**src/rtl/gpio_port_out_if.sv**
```systemverilog
// I/O-space bus between the core and one GPIO port's register block.
// Read data and its bus-drive enable are combinational from the slave; writes take effect on the clock edge.
// There is no backpressure: every strobe is accepted in the cycle it is presented.
interface gpio_port_out_if;
  logic [5:0] io_addr;
  logic       io_wr_en;
  logic       io_rd_en;
  logic [7:0] io_dbus_in;
  logic [7:0] io_dbus_out;
  logic       io_out_en;

  modport master (
    output io_addr, io_wr_en, io_rd_en, io_dbus_in,
    input  io_dbus_out, io_out_en
  );

  modport slave (
    input  io_addr, io_wr_en, io_rd_en, io_dbus_in,
    output io_dbus_out, io_out_en
  );
endinterface

```
**src/rtl/gpio_port_out.sv**
```systemverilog
// GPIO port output side: DDRx/PORTx registers, PINx write-1-toggle, alternate-function pad mux, pull-up control.
// Latency: reg write->pads 1 clk, pud/alt->pads comb; with GPIO_OUT_REG_EN defined, 2 clk and 1 clk respectively.
// No backpressure: I/O reads are combinational and writes are always accepted on the strobe edge.
module gpio_port_out #(
  parameter int         p_width     = 8,
  parameter logic [5:0] p_pin_addr  = 6'h03,
  parameter logic [5:0] p_ddr_addr  = 6'h04,
  parameter logic [5:0] p_port_addr = 6'h05
) (
  input  logic               clk,
  input  logic               nrst,
  gpio_port_out_if.slave     io,
  input  logic [p_width-1:0] pin_sync,
  input  logic               pud,
  input  logic [p_width-1:0] alt_en,
  input  logic [p_width-1:0] alt_out,
  input  logic [p_width-1:0] alt_oe,
  output logic [p_width-1:0] pad_out,
  output logic [p_width-1:0] pad_oe,
  output logic [p_width-1:0] pad_pue
);

  logic [p_width-1:0] ddr_q, ddr_d;
  logic [p_width-1:0] port_q, port_d;
  logic [p_width-1:0] wr_dat;
  logic               hit_pin, hit_ddr, hit_port;
  logic               rd_hit;
  logic [7:0]         rd_dat;
  logic [p_width-1:0] mux_out, mux_oe, mux_pue;

  assign hit_pin  = (io.io_addr == p_pin_addr);
  assign hit_ddr  = (io.io_addr == p_ddr_addr);
  assign hit_port = (io.io_addr == p_port_addr);
  // Bus bits above the port width are simply dropped.
  assign wr_dat   = io.io_dbus_in[p_width-1:0];

  // Next register values: direct loads for DDR/PORT, write-1-toggle of PORT via PIN.
  always_comb begin
    ddr_d  = ddr_q;
    port_d = port_q;
    if (io.io_wr_en) begin
      if (hit_ddr) begin
        ddr_d = wr_dat;
      end
      if (hit_port) begin
        port_d = wr_dat;
      end else if (hit_pin) begin
        port_d = port_q ^ wr_dat;
      end
    end
  end

  // Register state; reset wins over a write on the same edge.
  always_ff @(posedge clk) begin
    if (!nrst) begin
      ddr_q  <= '0;
      port_q <= '0;
    end else begin
      ddr_q  <= ddr_d;
      port_q <= port_d;
    end
  end

  // Combinational readback; a same-cycle write is not yet visible here.
  always_comb begin
    rd_dat = '0;
    rd_hit = io.io_rd_en & (hit_pin | hit_ddr | hit_port);
    if (rd_hit) begin
      if (hit_pin) begin
        rd_dat[p_width-1:0] = pin_sync;
      end else if (hit_ddr) begin
        rd_dat[p_width-1:0] = ddr_q;
      end else begin
        rd_dat[p_width-1:0] = port_q;
      end
    end
  end

  assign io.io_dbus_out = rd_dat;
  assign io.io_out_en   = rd_hit;

  // Per-bit pad mux: alternate function overrides PORT/DDR; pull-up only on undriven pins with PORT=1.
  always_comb begin
    mux_out = (alt_en & alt_out) | (~alt_en & port_q);
    mux_oe  = (alt_en & alt_oe)  | (~alt_en & ddr_q);
    mux_pue = ~mux_oe & port_q & {p_width{~pud}};
  end

`ifdef GPIO_OUT_REG_EN
  logic [p_width-1:0] pad_out_q, pad_out_d;
  logic [p_width-1:0] pad_oe_q, pad_oe_d;
  logic [p_width-1:0] pad_pue_q, pad_pue_d;

  // Retime the mux result so the pads only change on clock edges.
  always_comb begin
    pad_out_d = mux_out;
    pad_oe_d  = mux_oe;
    pad_pue_d = mux_pue;
  end

  // Pad output flops, cleared by reset.
  always_ff @(posedge clk) begin
    if (!nrst) begin
      pad_out_q <= '0;
      pad_oe_q  <= '0;
      pad_pue_q <= '0;
    end else begin
      pad_out_q <= pad_out_d;
      pad_oe_q  <= pad_oe_d;
      pad_pue_q <= pad_pue_d;
    end
  end

  assign pad_out = pad_out_q;
  assign pad_oe  = pad_oe_q;
  assign pad_pue = pad_pue_q;
`else
  assign pad_out = mux_out;
  assign pad_oe  = mux_oe;
  assign pad_pue = mux_pue;
`endif

endmodule

```
**src/flat_wrapper.sv**
```systemverilog
// flat-port wrapper written by rule: the top's interface ports become plain ports
module gpio_port_out_flat 
#(
  parameter int         p_width     = 8,
  parameter logic [5:0] p_pin_addr  = 6'h03,
  parameter logic [5:0] p_ddr_addr  = 6'h04,
  parameter logic [5:0] p_port_addr = 6'h05
)
  (clk, nrst, pin_sync, pud, alt_en, alt_out, alt_oe, pad_out, pad_oe, pad_pue, io_io_addr, io_io_wr_en, io_io_rd_en, io_io_dbus_in, io_io_dbus_out, io_io_out_en);
  gpio_port_out_if io_i ();
  input  logic clk;
  input  logic nrst;
  input  logic [p_width-1:0] pin_sync;
  input  logic pud;
  input  logic [p_width-1:0] alt_en;
  input  logic [p_width-1:0] alt_out;
  input  logic [p_width-1:0] alt_oe;
  output logic [p_width-1:0] pad_out;
  output logic [p_width-1:0] pad_oe;
  output logic [p_width-1:0] pad_pue;
  input wire logic [$bits(io_i.io_addr)-1:0] io_io_addr;
  input wire logic [$bits(io_i.io_wr_en)-1:0] io_io_wr_en;
  input wire logic [$bits(io_i.io_rd_en)-1:0] io_io_rd_en;
  input wire logic [$bits(io_i.io_dbus_in)-1:0] io_io_dbus_in;
  output wire logic [$bits(io_i.io_dbus_out)-1:0] io_io_dbus_out;
  output wire logic [$bits(io_i.io_out_en)-1:0] io_io_out_en;
  assign io_i.io_addr = io_io_addr;
  assign io_i.io_wr_en = io_io_wr_en;
  assign io_i.io_rd_en = io_io_rd_en;
  assign io_i.io_dbus_in = io_io_dbus_in;
  assign io_io_dbus_out = io_i.io_dbus_out;
  assign io_io_out_en = io_i.io_out_en;
  gpio_port_out #(.p_width(p_width), .p_pin_addr(p_pin_addr), .p_ddr_addr(p_ddr_addr), .p_port_addr(p_port_addr)) u_core (.clk(clk), .nrst(nrst), .io(io_i), .pin_sync(pin_sync), .pud(pud), .alt_en(alt_en), .alt_out(alt_out), .alt_oe(alt_oe), .pad_out(pad_out), .pad_oe(pad_oe), .pad_pue(pad_pue));
endmodule
```
**config.mk**
```make
export PLATFORM = asap7
export DESIGN_NAME = gpio_port_out_flat
export DESIGN_NICKNAME = d
export VERILOG_FILES = /design/src/rtl/gpio_port_out_if.sv /design/src/rtl/gpio_port_out.sv /design/src/flat_wrapper.sv
export SDC_FILE = /design/constraint.sdc
export NUM_CORES = 1
export LEC_CHECK = 0
export CAP_MARGIN = 20
export CORE_MARGIN = 2.5
export CORE_UTILIZATION = 37
export CORNER = TC
export DETAILED_ROUTE_END_ITERATION = 10
export DONT_BUFFER_PORTS = 1
export HOLD_SLACK_MARGIN = 15.0
export MAX_ROUTING_LAYER = M5
export PLACE_DENSITY = 0.63
export SLEW_MARGIN = 10
export SYNTH_ARGS = -nofsm -noshare
export SYNTH_HDL_FRONTEND = slang
export SYNTH_SLANG_ARGS = --single-unit
```
**constraint.sdc**
```tcl
# times in ps, capacitances in fF
create_clock -name clk -period 619 [get_ports clk]
set_clock_uncertainty 15 [all_clocks]
set_input_delay 123.8 -clock clk [delete_from_list [all_inputs] [get_ports clk]]
set_output_delay 123.8 -clock clk [all_outputs]
set_load 0.5 [all_outputs]
```
* Word-level counts from Yosys, hierarchy flattened
Index checks and enable logic that the tools add are counted.
** Storage, ports and cells
- Bits in registers :: 16
- Output and inout port bits :: 33
- Word-level logic and storage cells :: 28
- Bits of input ports :: 51
** Operators by class
- Bitwise operators :: 15
- Reductions and logical operators :: 3
- Multiplexer cells :: 5
- Equal/unequal tests :: 3
** Operator list (number)
- $and A8 B8 Y8 :: 6
- $mux W8 :: 5
- $not A8 Y8 :: 2
- $or A8 B8 Y8 :: 2
- $eq A6 B3 Y1 const B :: 2
- $xor A8 B8 Y8 :: 1
- $eq A6 B2 Y1 const B :: 1
- $reduce_and A2 Y1 :: 2
- $or A1 B1 Y1 :: 2
- $reduce_bool A2 Y1 :: 1
- $and A1 B1 Y1 :: 1
- $not A1 Y1 :: 1

* Longest topological paths before layout
Gate-level depths: netlist (run 1).
- Word-level depth :: 6
- Depth in mapped cells :: 6
- Mapped depth without buffers :: 4

* Least setup slack after synthesis (run 1)
No wires, ideal clock.
- Path type :: input -> output
- From :: in io_io_addr[5]
- To :: out io_io_dbus_out[5]
- Path slack :: 207.1 ps
- Data arrival time :: 273.1 ps
- Stages :: 6
- Required time :: 480.2 ps
- Cell sequence :: NOR3x1 > AND4x1 > BUFx2 > BUFx3 > AO211x2 > AOI21x1
** Between the ends
- Word-level cells in the longest chain between the ends :: 5
- Elaborated cells between the ends (all ways) :: 9
- Classes of those cells :: eq/ne (3); mux (3); bitwise (3)
** Ends and longest elaborated chain
- from (decl) :: line flat_wrapper.sv:21 : input wire logic [$bits(io_i.io_addr)-1:0] io_io_addr;
- $eq A6 B2 Y1 / $eq A6 B3 Y1 (equally long branches) :: line gpio_port_out.sv:31, gpio_port_out.sv:32
- $or A1 B1 Y1 (2 in a row) :: line gpio_port_out.sv:67 : rd_hit = io.io_rd_en & (hit_pin | hit_ddr | hit_port);
- $and A1 B1 Y1 :: line gpio_port_out.sv:67
- $mux W8 * :: line gpio_port_out.sv:68 : if (rd_hit) begin
- to (decl) :: line flat_wrapper.sv:25 : output wire logic [$bits(io_i.io_dbus_out)-1:0] io_io_dbus_out;
Mark *: on every way between the ends. The rest lies on a longest branch, timed or not.

* Worst setup path after layout (run 1)
- From :: in io_io_addr[5]
- To :: out io_io_dbus_out[1]
The elaborated chain is that of the path after synthesis.

==> results of run 1 <==
[power by group]
part / switching, mW / internal (mW) / leakage (nW) / total (mW)
sequential: 0.000372 / 0.0308 / 3.50 / 0.0311
combinational: 0.00325 / 0.00325 / 14.9 / 0.00651
clock: 0.00905 / 0.00505 / 0.205 / 0.0141
total: 0.0127 / 0.0391 / 18.6 / 0.0517
[Yosys cell counts (9+ instances only)]
cell type	n	area share [%]
AND4x1	19	8.8
OR3x1	9	3.6
AO21x1	16	6.3
DFFHQNx1	16	21
OAI21x1	9	4.8
AND2x2	10	4.0
NAND2x1	16	6.3
NOR2x1	17	6.7
INVx1	20	4.0
AND3x1	9	3.6
[per-stage QoR]
step / hold slack (ps) / area, sq um
finish: 73.4 / 22.5
global route: 75.0 / 22.5
CTS: 73.4 / 22.5
detailed placement: 73.5 / 22.3
global placement: 72.9 / 22.3
floorplan: 69.9 / 22.0
[logic make-up (layout without fill, tap and decap cells)]
kind of cell           count (synthesis)  after routing  share of synthesized area, %
AND/OR/NAND/NOR                       83             83                          34.8
flip-flops                            16             16                          21.2
buffers and inverters                 32             23                          9.92
XOR/XNOR                               1              1                         0.794
AO/OA/AOI/OAI                         57             57                          33.3
[registers in the layout (all words and copies together) (netlist names)]
register       count
u_core.port_q      8
u_core.ddr_q       8
[metal layers]
layer / track usage, % / vias up / part of all wire, %
M1: - / 667 / -
M2: 8.00 / 876 / 33
M3: 7.56 / 137 / 39
M4: 2.75 / 65 / 13
M5: 3.87 / 0 / 14
M6: - / 0 / 0
M7: - / - / 0
[layout make-up]
| type | count | area, sq um |
|---|---|---|
| well taps | 54 | 1.57 |
| fillers | 306 | 33.4 |
| flip-flops and latches | 16 | 4.67 |
| clock buffers | 3 | 0.219 |
| multi-input cells | 141 | 15.2 |
| inverters | 20 | 0.875 |
[path summary, 6_finish.rpt]
path | from | to | slack, ps | cells after the start
hold reg to reg | u_core.ddr_q[7] | u_core.ddr_q[7] | 73 | 2
hold / removal | u_core.ddr_q[7] | u_core.ddr_q[7] | 73 | 2
setup reg to reg | u_core.port_q[4] | u_core.port_q[4] | 447 | 3
setup / recovery | io_io_addr[5] | io_io_dbus_out[1] | 146 | 4
[critical path, cell delays in order]
cell	delay, ps
NOR3x1	39
AND4x1	101
AO211x2	55
AOI21x1	12
==> load_flow_metrics.sql, run 1 <==
INSERT INTO impl_metrics (metric_group, metric, value, unit) VALUES
('drt', 'drc', '0', ''),
('die', 'initial_utilization', '39.4', '%'),
('drt', 'm2_length', '209', 'microns'),
('logic_synthesis', 'most_used_dff_post_synth', 'DFFHQNx1', ''),
('pwr', 'p_leak', '18.6', 'nW'),
('global_route', 'overflow', '0', ''),
('placement', 'io_buffers', '0', ''),
('drt', 'drt_pre_antenna_iters', '4', ''),
('clocking', 'clk_pin_slew_worst_paths', '27', 'ps'),
('logic_synthesis', 'netlist-cell-type-count', '22', ''),
('sta', 'achievable-frequency', '2110', 'MHz'),
('logic_synthesis', 'post_synth.cell_area_avg', '0.117', 'sq um'),
('logic_synthesis', 'ys_seq_area_share', '21.2', '%'),
('logic_synthesis', 'synth_fp_nets', '240', ''),
('finish', 'leading_cell_type_in_the_layout_fill_and_taps_excluded', 'INVx1', ''),
('clocking', 'cts.root.buffer_cell', 'BUFx2', ''),
('global_route', 'grt_pass1_wl', '918', 'microns'),
('sta', 'timing_worst_slew_pin_value', '159', 'ps'),
('setup_path', 'crit_path_end_kind', 'output pin', ''),
('logic_synthesis', 'synthesized_cell_area', '22.0', 'sq um'),
('placement', 'detailedPlace.worstSlack', '144', 'ps'),
('clocking', 'cts_buffer_depth', '2', ''),
('die', 'design.portCount', '84', ''),
('finish', 'layout_common_cells', '20 x INVx1, 19 x AND4x1, 17 x NOR2x1', ''),
('drt', 'postRouteAntennaNets', '0', ''),
('clocking', 'number_of_buffers_inserted_to_repair_setup_after_cts', '0', ''),
('sta', 'timing.final.ws_setup', '146', 'ps'),
('sta', 'min_period_over_period', '76.5', '%'),
('clocking', 'worstSkewPairLatency', '43', 'ps'),
('status', 'status', 'complete, no violations', ''),
('clocking', 'cts_sinks', '16', ''),
('sta', 'relSlewSlack', '50.3', '%'),
('clocking', 'number_of_buffers_added_to_fix_hold_violations_after_cts', '0', ''),
('global_route', 'tot_gr_track_use', '5.78', '%'),
('logic_synthesis', 'synth.yosys.warnings', '1', ''),
('finish', 'syn_to_final_growth', '2.18', '%'),
('setup_path', 'crit_required', '480', 'ps'),
('pwr', 'cellPowerDensity', '2300', 'nW/um^2'),
('global_route', 'grt_start_max_net_pins', '33', ''),
('drt', 'dr.first_iter.drc_count', '47', ''),
('setup_path', 'data_arrival_time_of_the_critical_path', '335', 'ps'),
('sta', 'final_hold_viol_count', '0', ''),
('setup_path', 'crit_path_max_fanout', '16', ''),
('placement', 'hpwlAfterDp', '534', 'microns'),
('clocking', 'cts_buffers', '3', ''),
('flow_run', 'cap_violations', '0', ''),
('die', 'die_width', '12.7', 'microns'),
('sta', 'grt_setup_unrepaired', 'no', ''),
('drt', 'vias', '1745', ''),
('finish', 'share_of_cells_above_drive_strength_1', '16.7', '%'),
('drt', 'route.detailed.vias_per_inst', '7.46', ''),
('logic_synthesis', 'synth-async-reset-ratio', '0', '%'),
('drt', 'detail_route.wirelength', '628', 'microns'),
('sta', 'final-setup-viol-count', '0', ''),
('die', 'core_area', '55.9', 'sq um'),
('sta', 'timing.setup.tns', '0', 'ps'),
('pwr', 'ir_worst_vdd', '592', 'uV'),
('finish', 'diodes', '0', ''),
('worst_hold_path', 'hold_path.class', 'flip-flop to flip-flop', ''),
('finish', 'final_core_utilization', '40.3', '%'),
('logic_synthesis', 'synth.ff_latch_count', '16', ''),
('setup_path', 'startpoint_type', 'primary input', ''),
('clocking', 'cts.repair.resized', '0', ''),
('clocking', 'tritoncts_clock_tree', 'done', ''),
('placement', 'placed_cells', '231', ''),
('die', 'fp.dieArea', '162', 'sq um'),
('global_route', 'via_count_of_the_first_global_routing_pass', '1651', ''),
('drt', 'wl_m4', '84', 'microns'),
('drt', 'm3_length', '243', 'microns'),
('clocking', 'htree_levels', '1', ''),
('die', 'std_cell_rows', '27', ''),
('placement', 'place.gp.congestion', '0.595', ''),
('finish', 'fin_cells', '234', ''),
('die', 'dieHeight', '12.7', 'microns'),
('sta', 'final.min_clock_period', '473', 'ps'),
('setup_path', 'critPathKind', 'primary input to output pin', ''),
('pwr', 'total_power', '0.0517', 'mW'),
('finish', 'finalNetCount', '233', ''),
('logic_synthesis', 'cell_count_after_synthesis', '189', ''),
('sta', 'report.final.slew_viol_count', '0', ''),
('drt', 'average_routed_wire_per_standard_cell', '2.68', 'microns');
No activity file was read; power rests on OpenSTA's default activity.
==> inputs of run 2 (changes only) <==
Clock period 619 ps to 460 ps, I/O delays scaled along.
==> run 2 against run 1 <==
Against the previous run: utilization up 0.16 points; clock-buffer cell count unchanged; sequential cell count stayed put; first-iteration DRC count rose by 26%; combinational power is 35% higher; sequential share of layout area is 0.080 points lower; non-clock buffer count rose by 1; cell count increased by 0.43%; routed wire length is 0.32% lower; largest power group unchanged.
==> load_flow_metrics.sql, run 2 (synthesized netlist as in run 1, its figures left out) <==
INSERT INTO impl_metrics (metric_group, metric, value, unit) VALUES
('clocking', 'cts.repair.resized', '0', ''),
('die', 'fp.dieArea', '162', 'sq um'),
('setup_path', 'cp_top_family', 'simple AND/OR/NAND/NOR gates', ''),
('sta', 'min_period_over_period', '83.0', '%'),
('setup_path', 'timing.critical_path.slowest_stage_cell', 'AND4x1', ''),
('finish', 'finalNetCount', '234', ''),
('sta', 'final-setup-viol-count', '0', ''),
('finish', 'leading_cell_type_in_the_layout_fill_and_taps_excluded', 'INVx1', ''),
('clocking', 'tritoncts_clock_tree', 'done', ''),
('drt', 'detail_route.wirelength', '626', 'microns'),
('sta', 'grt_setup_unrepaired', 'no', ''),
('finish', 'nFillCells', '300', ''),
('finish', 'syn_to_final_growth', '2.58', '%'),
('worst_hold_path', 'worst_hold_path.endpoint', 'u_core.ddr_q[5]', ''),
('finish', 'final_design_area_no_fill', '22.6', 'sq um'),
('drt', 'dr.first_iter.drc_count', '59', ''),
('setup_path', 'crit_path_max_fanout', '12', ''),
('die', 'die_width', '12.7', 'microns'),
('finish', 'seq_area', '4.67', 'sq um'),
('pwr', 'total_power', '0.0696', 'mW'),
('sta', 'achievable-frequency', '2620', 'MHz'),
('drt', 'drt_pre_antenna_iters', '4', ''),
('finish', 'diodes', '0', ''),
('clocking', 'number_of_buffers_inserted_to_repair_setup_after_cts', '0', ''),
('clocking', 'cts_sinks', '16', ''),
('sta', 'relSlewSlack', '50.9', '%'),
('worst_hold_path', 'timing.hold.worst_path_depth', '1', ''),
('drt', 'drc', '0', ''),
('flow_run', 'cap_violations', '0', ''),
('setup_path', 'crit_path_end_kind', 'output pin', ''),
('clocking', 'htree_levels', '1', ''),
('finish', 'layout_common_cells', '20 x INVx1, 19 x AND4x1, 17 x NOR2x1', ''),
('clocking', 'worstSkewPairLatency', '43', 'ps'),
('status', 'status', 'complete, no violations', ''),
('setup_path', 'r2r_end', 'u_core.port_q[4]', ''),
('setup_path', 'crit-reg2reg-launch', 'u_core.port_q[4]', ''),
('pwr', 'cellPowerDensity', '3080', 'nW/um^2'),
('worst_hold_path', 'min-delay-start', 'io_io_dbus_in[5]', ''),
('die', 'std_cell_rows', '27', ''),
('setup_path', 'critical_path.startpoint', 'io_io_addr[5]', ''),
('sta', 'finalHoldWorstSlack', '46.4', 'ps'),
('setup_path', 'timing.critical_path.buf_inv', '1', ''),
('setup_path', 'ff2ff_path_depth', '3', ''),
('die', 'dieHeight', '12.7', 'microns'),
('placement', 'detailedPlace.worstSlack', '79.6', 'ps'),
('sta', 'timing.final.ws_setup', '78.4', 'ps'),
('die', 'core_area', '55.9', 'sq um'),
('sta', 'timing_worst_slew_pin_value', '157', 'ps'),
('pwr', 'ir_worst_vdd', '804', 'uV'),
('drt', 'postRouteAntennaNets', '0', ''),
('placement', 'io_buffers', '0', ''),
('clocking', 'cts_buffer_depth', '2', ''),
('finish', 'share_of_cells_above_drive_strength_1', '17.1', '%'),
('global_route', 'overflow', '0', ''),
('placement', 'postPlaceCellArea', '22.4', 'sq um'),
('die', 'design.portCount', '84', ''),
('pwr', 'p_leak', '18.8', 'nW'),
('setup_path', 'reg2reg_setup_slack', '289', 'ps'),
('finish', 'multi_input_area', '15.2', 'sq um'),
('sta', 'final.min_clock_period', '382', 'ps'),
('placement', 'place.gp.congestion', '0.598', ''),
('setup_path', 'critPathKind', 'primary input to output pin', ''),
('worst_hold_path', 'hold_path.class', 'primary input to flip-flop', ''),
('global_route', 'grt_start_max_net_pins', '33', ''),
('sta', 'final_hold_viol_count', '0', ''),
('clocking', 'clk_pin_slew_worst_paths', '27', 'ps'),
('drt', 'route.detailed.vias_per_inst', '7.32', ''),
('clocking', 'number_of_buffers_added_to_fix_hold_violations_after_cts', '0', ''),
('setup_path', 'data_arrival_time_of_the_critical_path', '275', 'ps'),
('sta', 'report.final.slew_viol_count', '0', ''),
('setup_path', 'crit_path_max_incr_delay', '70', 'ps'),
('drt', 'vias', '1720', ''),
('global_route', 'tot_gr_track_use', '5.66', '%'),
('sta', 'timing.setup.tns', '0', 'ps'),
('setup_path', 'cp_cell_sequence', 'NOR3x1 > AND4x1 > BUFx3 > NAND2x1 > AOI21x1', ''),
('clocking', 'cts.root.buffer_cell', 'BUFx2', ''),
('drt', 'average_routed_wire_per_standard_cell', '2.66', 'microns'),
('finish', 'top_regs', 'u_core.ddr_q: 8 flops, u_core.port_q: 8 flops', ''),
('die', 'initial_utilization', '39.4', '%'),
('placement', 'hpwlAfterDp', '535', 'microns'),
('clocking', 'cts_buffers', '3', ''),
('setup_path', 'crit_required', '353', 'ps'),
('setup_path', 'startpoint_type', 'primary input', ''),
('global_route', 'grt_pass1_wl', '890', 'microns'),
('global_route', 'via_count_of_the_first_global_routing_pass', '1559', '');
-- run 2: cell count changes in the layout (fill, tap and decap cells not counted), sizes merged --
| cell | before | now |
|---|---|---|
| BUF | 3 | 4 |
-- run 2: per-stage QoR --
| stage | util (%) | std cells |
|---|---|---|
| floorplan | - | 189 |
| global placement | 40.1 | 232 |
| detailed placement | 40.1 | 232 |
| CTS | 40.5 | 235 |
| global route | 40.5 | 235 |
| finish | 40.5 | 235 |
-- run 2: how the worst max path moves through the flow --
stage | cells past startpoint | endpoint
final | 5 | io_io_dbus_out[1]
after global routing | 5 | io_io_dbus_out[7]
after global placement | 5 | io_io_dbus_out[1]
after detailed placement | 5 | io_io_dbus_out[2]
after CTS | 5 | io_io_dbus_out[2]
after floorplan | 6 | io_io_dbus_out[5]
-- run 2: report_power, final --
part | internal, mW | switching, mW | total, mW
registers | 0.0414 | 0.000499 | 0.0419
logic | 0.00440 | 0.00441 | 0.00882
clock network | 0.00679 | 0.0121 | 0.0189
total | 0.0526 | 0.0170 | 0.0696
-- run 2: layout make-up --
| cell class | count | share of cell area, % |
|---|---|---|
| flip-flops and latches | 16 | 20.6 |
| multi-input cells | 141 | 67.2 |
| well taps | 54 | 6.96 |
| inverters | 20 | 3.87 |
| repair buffers | 1 | 0.387 |
| clock buffers | 3 | 0.967 |
-- run 2: layer usage --
layer	GRT usage (%)	wire length, microns	up-vias
M2	7.83	202	865
M5	3.67	83	0
M3	7.67	253	129
M6	-	0	0
M7	-	0	-
M1	-	-	668
M4	2.48	87	58
==> inputs of run 3 (changes only) <==
Settings changed: PLACE_DENSITY 0.63 to 0.64.
Clock period 460 ps to 350 ps, I/O delays scaled along.
==> run 3 against run 2 <==
Against the previous run: clock power up 67%; hold slack lost 24 ps; first-iteration DRC count unchanged; routed wire length grew 0.80%; sequential cell count is the same; combinational power rose by 34%; critical endpoint is now io_io_dbus_out[0]; sequential share of layout area is 0.26 points lower; register-to-register slack worse by 110 ps; highest routed layer unchanged.
==> load_flow_metrics.sql, run 3 (synthesized netlist as in run 1, its figures left out) <==
INSERT INTO impl_metrics (metric_group, metric, value, unit) VALUES
('setup_path', 'crit-reg2reg-launch', 'u_core.port_q[5]', ''),
('pwr', 'p_int', '0.0744', 'mW'),
('finish', 'finalNetCount', '236', ''),
('die', 'dieHeight', '12.7', 'microns'),
('drt', 'drc', '0', ''),
('clocking', 'worstSkewPairLatency', '44', 'ps'),
('finish', 'syn_to_final_growth', '3.90', '%'),
('sta', 'min_period_over_period', '88.3', '%'),
('clocking', 'cts.repair.resized', '0', ''),
('clocking', 'cts_buffer_depth', '2', ''),
('pwr', 'switching_share', '24.3', '%'),
('finish', 'share_of_cells_above_drive_strength_1', '18.5', '%'),
('sta', 'timing.setup.tns', '0', 'ps'),
('drt', 'vias', '1778', ''),
('pwr', 'ir_worst_vdd', '1090', 'uV'),
('clocking', 'htree_levels', '1', ''),
('sta', 'final_hold_viol_count', '0', ''),
('pwr', 'p_clk_share', '32.0', '%'),
('die', 'design.portCount', '84', ''),
('setup_path', 'critPathKind', 'primary input to output pin', ''),
('setup_path', 'crit_path_end', 'io_io_dbus_out[0]', ''),
('pwr', 'cellPowerDensity', '4290', 'nW/um^2'),
('sta', 'timing_worst_slew_pin_value', '133', 'ps'),
('clocking', 'number_of_buffers_inserted_to_repair_setup_after_cts', '0', ''),
('setup_path', 'r2r_end', 'u_core.port_q[5]', ''),
('setup_path', 'startpoint_type', 'primary input', ''),
('global_route', 'grt_start_max_net_pins', '33', ''),
('die', 'core_area', '55.9', 'sq um'),
('die', 'die_width', '12.7', 'microns'),
('global_route', 'via_count_of_the_first_global_routing_pass', '1664', ''),
('finish', 'leading_cell_type_in_the_layout_fill_and_taps_excluded', 'INVx1', ''),
('global_route', 'tot_gr_track_use', '5.89', '%'),
('drt', 'drt_pre_antenna_iters', '2', ''),
('die', 'initial_utilization', '39.4', '%'),
('drt', 'postRouteAntennaNets', '0', ''),
('sta', 'final-setup-viol-count', '0', ''),
('setup_path', 'crit_required', '265', 'ps'),
('drt', 'detail_route.wirelength', '631', 'microns'),
('finish', 'top_regs', 'u_core.ddr_q: 8 flops, u_core.port_q: 8 flops', ''),
('global_route', 'overflow', '0', ''),
('pwr', 'p_leak', '19.3', 'nW'),
('setup_path', 'crit_path_max_fanout', '12', ''),
('sta', 'report.final.slew_viol_count', '0', ''),
('clocking', 'clk_pin_slew_worst_paths', '29', 'ps'),
('setup_path', 'data_arrival_time_of_the_critical_path', '224', 'ps'),
('worst_hold_path', 'hold_path.class', 'primary input to flip-flop', ''),
('setup_path', 'ff2ff_path_depth', '3', ''),
('placement', 'io_buffers', '0', ''),
('global_route', 'grt_pass1_wl', '938', 'microns'),
('clocking', 'number_of_buffers_added_to_fix_hold_violations_after_cts', '0', ''),
('placement', 'postPlaceCellArea', '22.6', 'sq um'),
('drt', 'average_routed_wire_per_standard_cell', '2.65', 'microns'),
('sta', 'final.min_clock_period', '309', 'ps'),
('pwr', 'pwr-share-comb', '12.0', '%'),
('finish', 'diodes', '0', ''),
('clocking', 'cts_buffers', '3', ''),
('clocking', 'tritoncts_clock_tree', 'done', ''),
('finish', 'layout_common_cells', '20 x INVx1, 19 x AND4x1, 17 x NOR2x1', ''),
('finish', 'final_core_utilization', '41.0', '%'),
('die', 'fp.dieArea', '162', 'sq um'),
('setup_path', 'reg2reg_setup_slack', '179', 'ps'),
('sta', 'achievable-frequency', '3240', 'MHz'),
('clocking', 'cts.root.buffer_cell', 'BUFx2', ''),
('sta', 'relSlewSlack', '58.6', '%'),
('pwr', 'power.share.sequential', '56.0', '%'),
('clocking', 'cts_sinks', '16', ''),
('setup_path', 'critical_path.startpoint', 'io_io_addr[2]', ''),
('drt', 'route.detailed.vias_per_inst', '7.47', ''),
('placement', 'hpwlAfterDp', '535', 'microns'),
('die', 'std_cell_rows', '27', ''),
('sta', 'grt_setup_unrepaired', 'no', ''),
('setup_path', 'crit_path_end_kind', 'output pin', ''),
('finish', 'final_design_area_no_fill', '22.9', 'sq um'),
('status', 'status', 'complete, no violations', ''),
('sta', 'finalHoldWorstSlack', '22.6', 'ps'),
('flow_run', 'cap_violations', '0', ''),
('placement', 'place.gp.congestion', '0.565', ''),
('pwr', 'net-switching-power', '0.0239', 'mW'),
('drt', 'dr.first_iter.drc_count', '59', '');
run 3: changes by cell type in the layout (fill, tap and decap cells not counted):
cell / change
BUFx4f: +1
BUFx3: +2
run 3: worst max-delay path, stage by stage:
cell and delay, ps:
INVx1 13, AND4x1 66, BUFx3 44, NAND2x1 13, AOI21x1 14
run 3: cell type report:
| type | count | area [sq um] |
|---|---|---|
| Timing Repair Buffer | 3 | 0.262 |
| Inverter | 20 | 0.875 |
| Tap cell | 54 | 1.57 |
| Fill cell | 289 | 33.0 |
| Clock buffer | 4 | 0.335 |
| Multi-Input combinational cell | 141 | 15.2 |
| Sequential cell | 16 | 4.67 |
run 3: worst min-delay path by stage:
stage / startpoint / endpoint / slack [ps] / cells past startpoint
after floorplan: u_core.ddr_q[2] / u_core.ddr_q[2] / 70 / 2
after global placement: u_core.ddr_q[0] / u_core.ddr_q[0] / 74 / 2
after detailed placement: u_core.ddr_q[0] / u_core.ddr_q[0] / 74 / 2
after CTS: io_io_dbus_in[5] / u_core.ddr_q[5] / 21 / 1
after global routing: io_io_dbus_in[7] / u_core.ddr_q[7] / 20 / 1
final: io_io_dbus_in[1] / u_core.ddr_q[1] / 23 / 1
run 3: per-stage QoR:
stage	cells	power [mW]	worst slack, ps
2_1_floorplan	189	0.0703	45.7
3_3_place_gp	234	0.0694	44.9
3_5_place_dp	234	0.0694	41.4
4_1_cts	238	0.0990	41.2
5_1_grt	238	0.101	32.3
6_report	238	0.0983	41.0
run 3: layer usage:
metal | share of wire [%] | wire length (microns) | track usage, % | up-vias
M4 | 13 | 83 | 2.94 | 56
M2 | 33 | 211 | 8.63 | 895
M5 | 12 | 78 | 3.05 | 0
M6 | 0 | 0 | - | 0
M7 | 0 | 0 | - | -
M3 | 41 | 258 | 7.86 | 154
M1 | - | - | - | 673
run 3: power groups by stage:
| stage | registers [mW] | logic (mW) | clock network [mW] |
|---|---|---|---|
| after floorplan | 0.0573 | 0.0130 | 0 |
| after global placement | 0.0574 | 0.0119 | 0 |
| after detailed placement | 0.0574 | 0.0120 | 0 |
| after CTS | 0.0550 | 0.0120 | 0.0320 |
| after global routing | 0.0550 | 0.0125 | 0.0336 |
| final | 0.0550 | 0.0118 | 0.0315 |
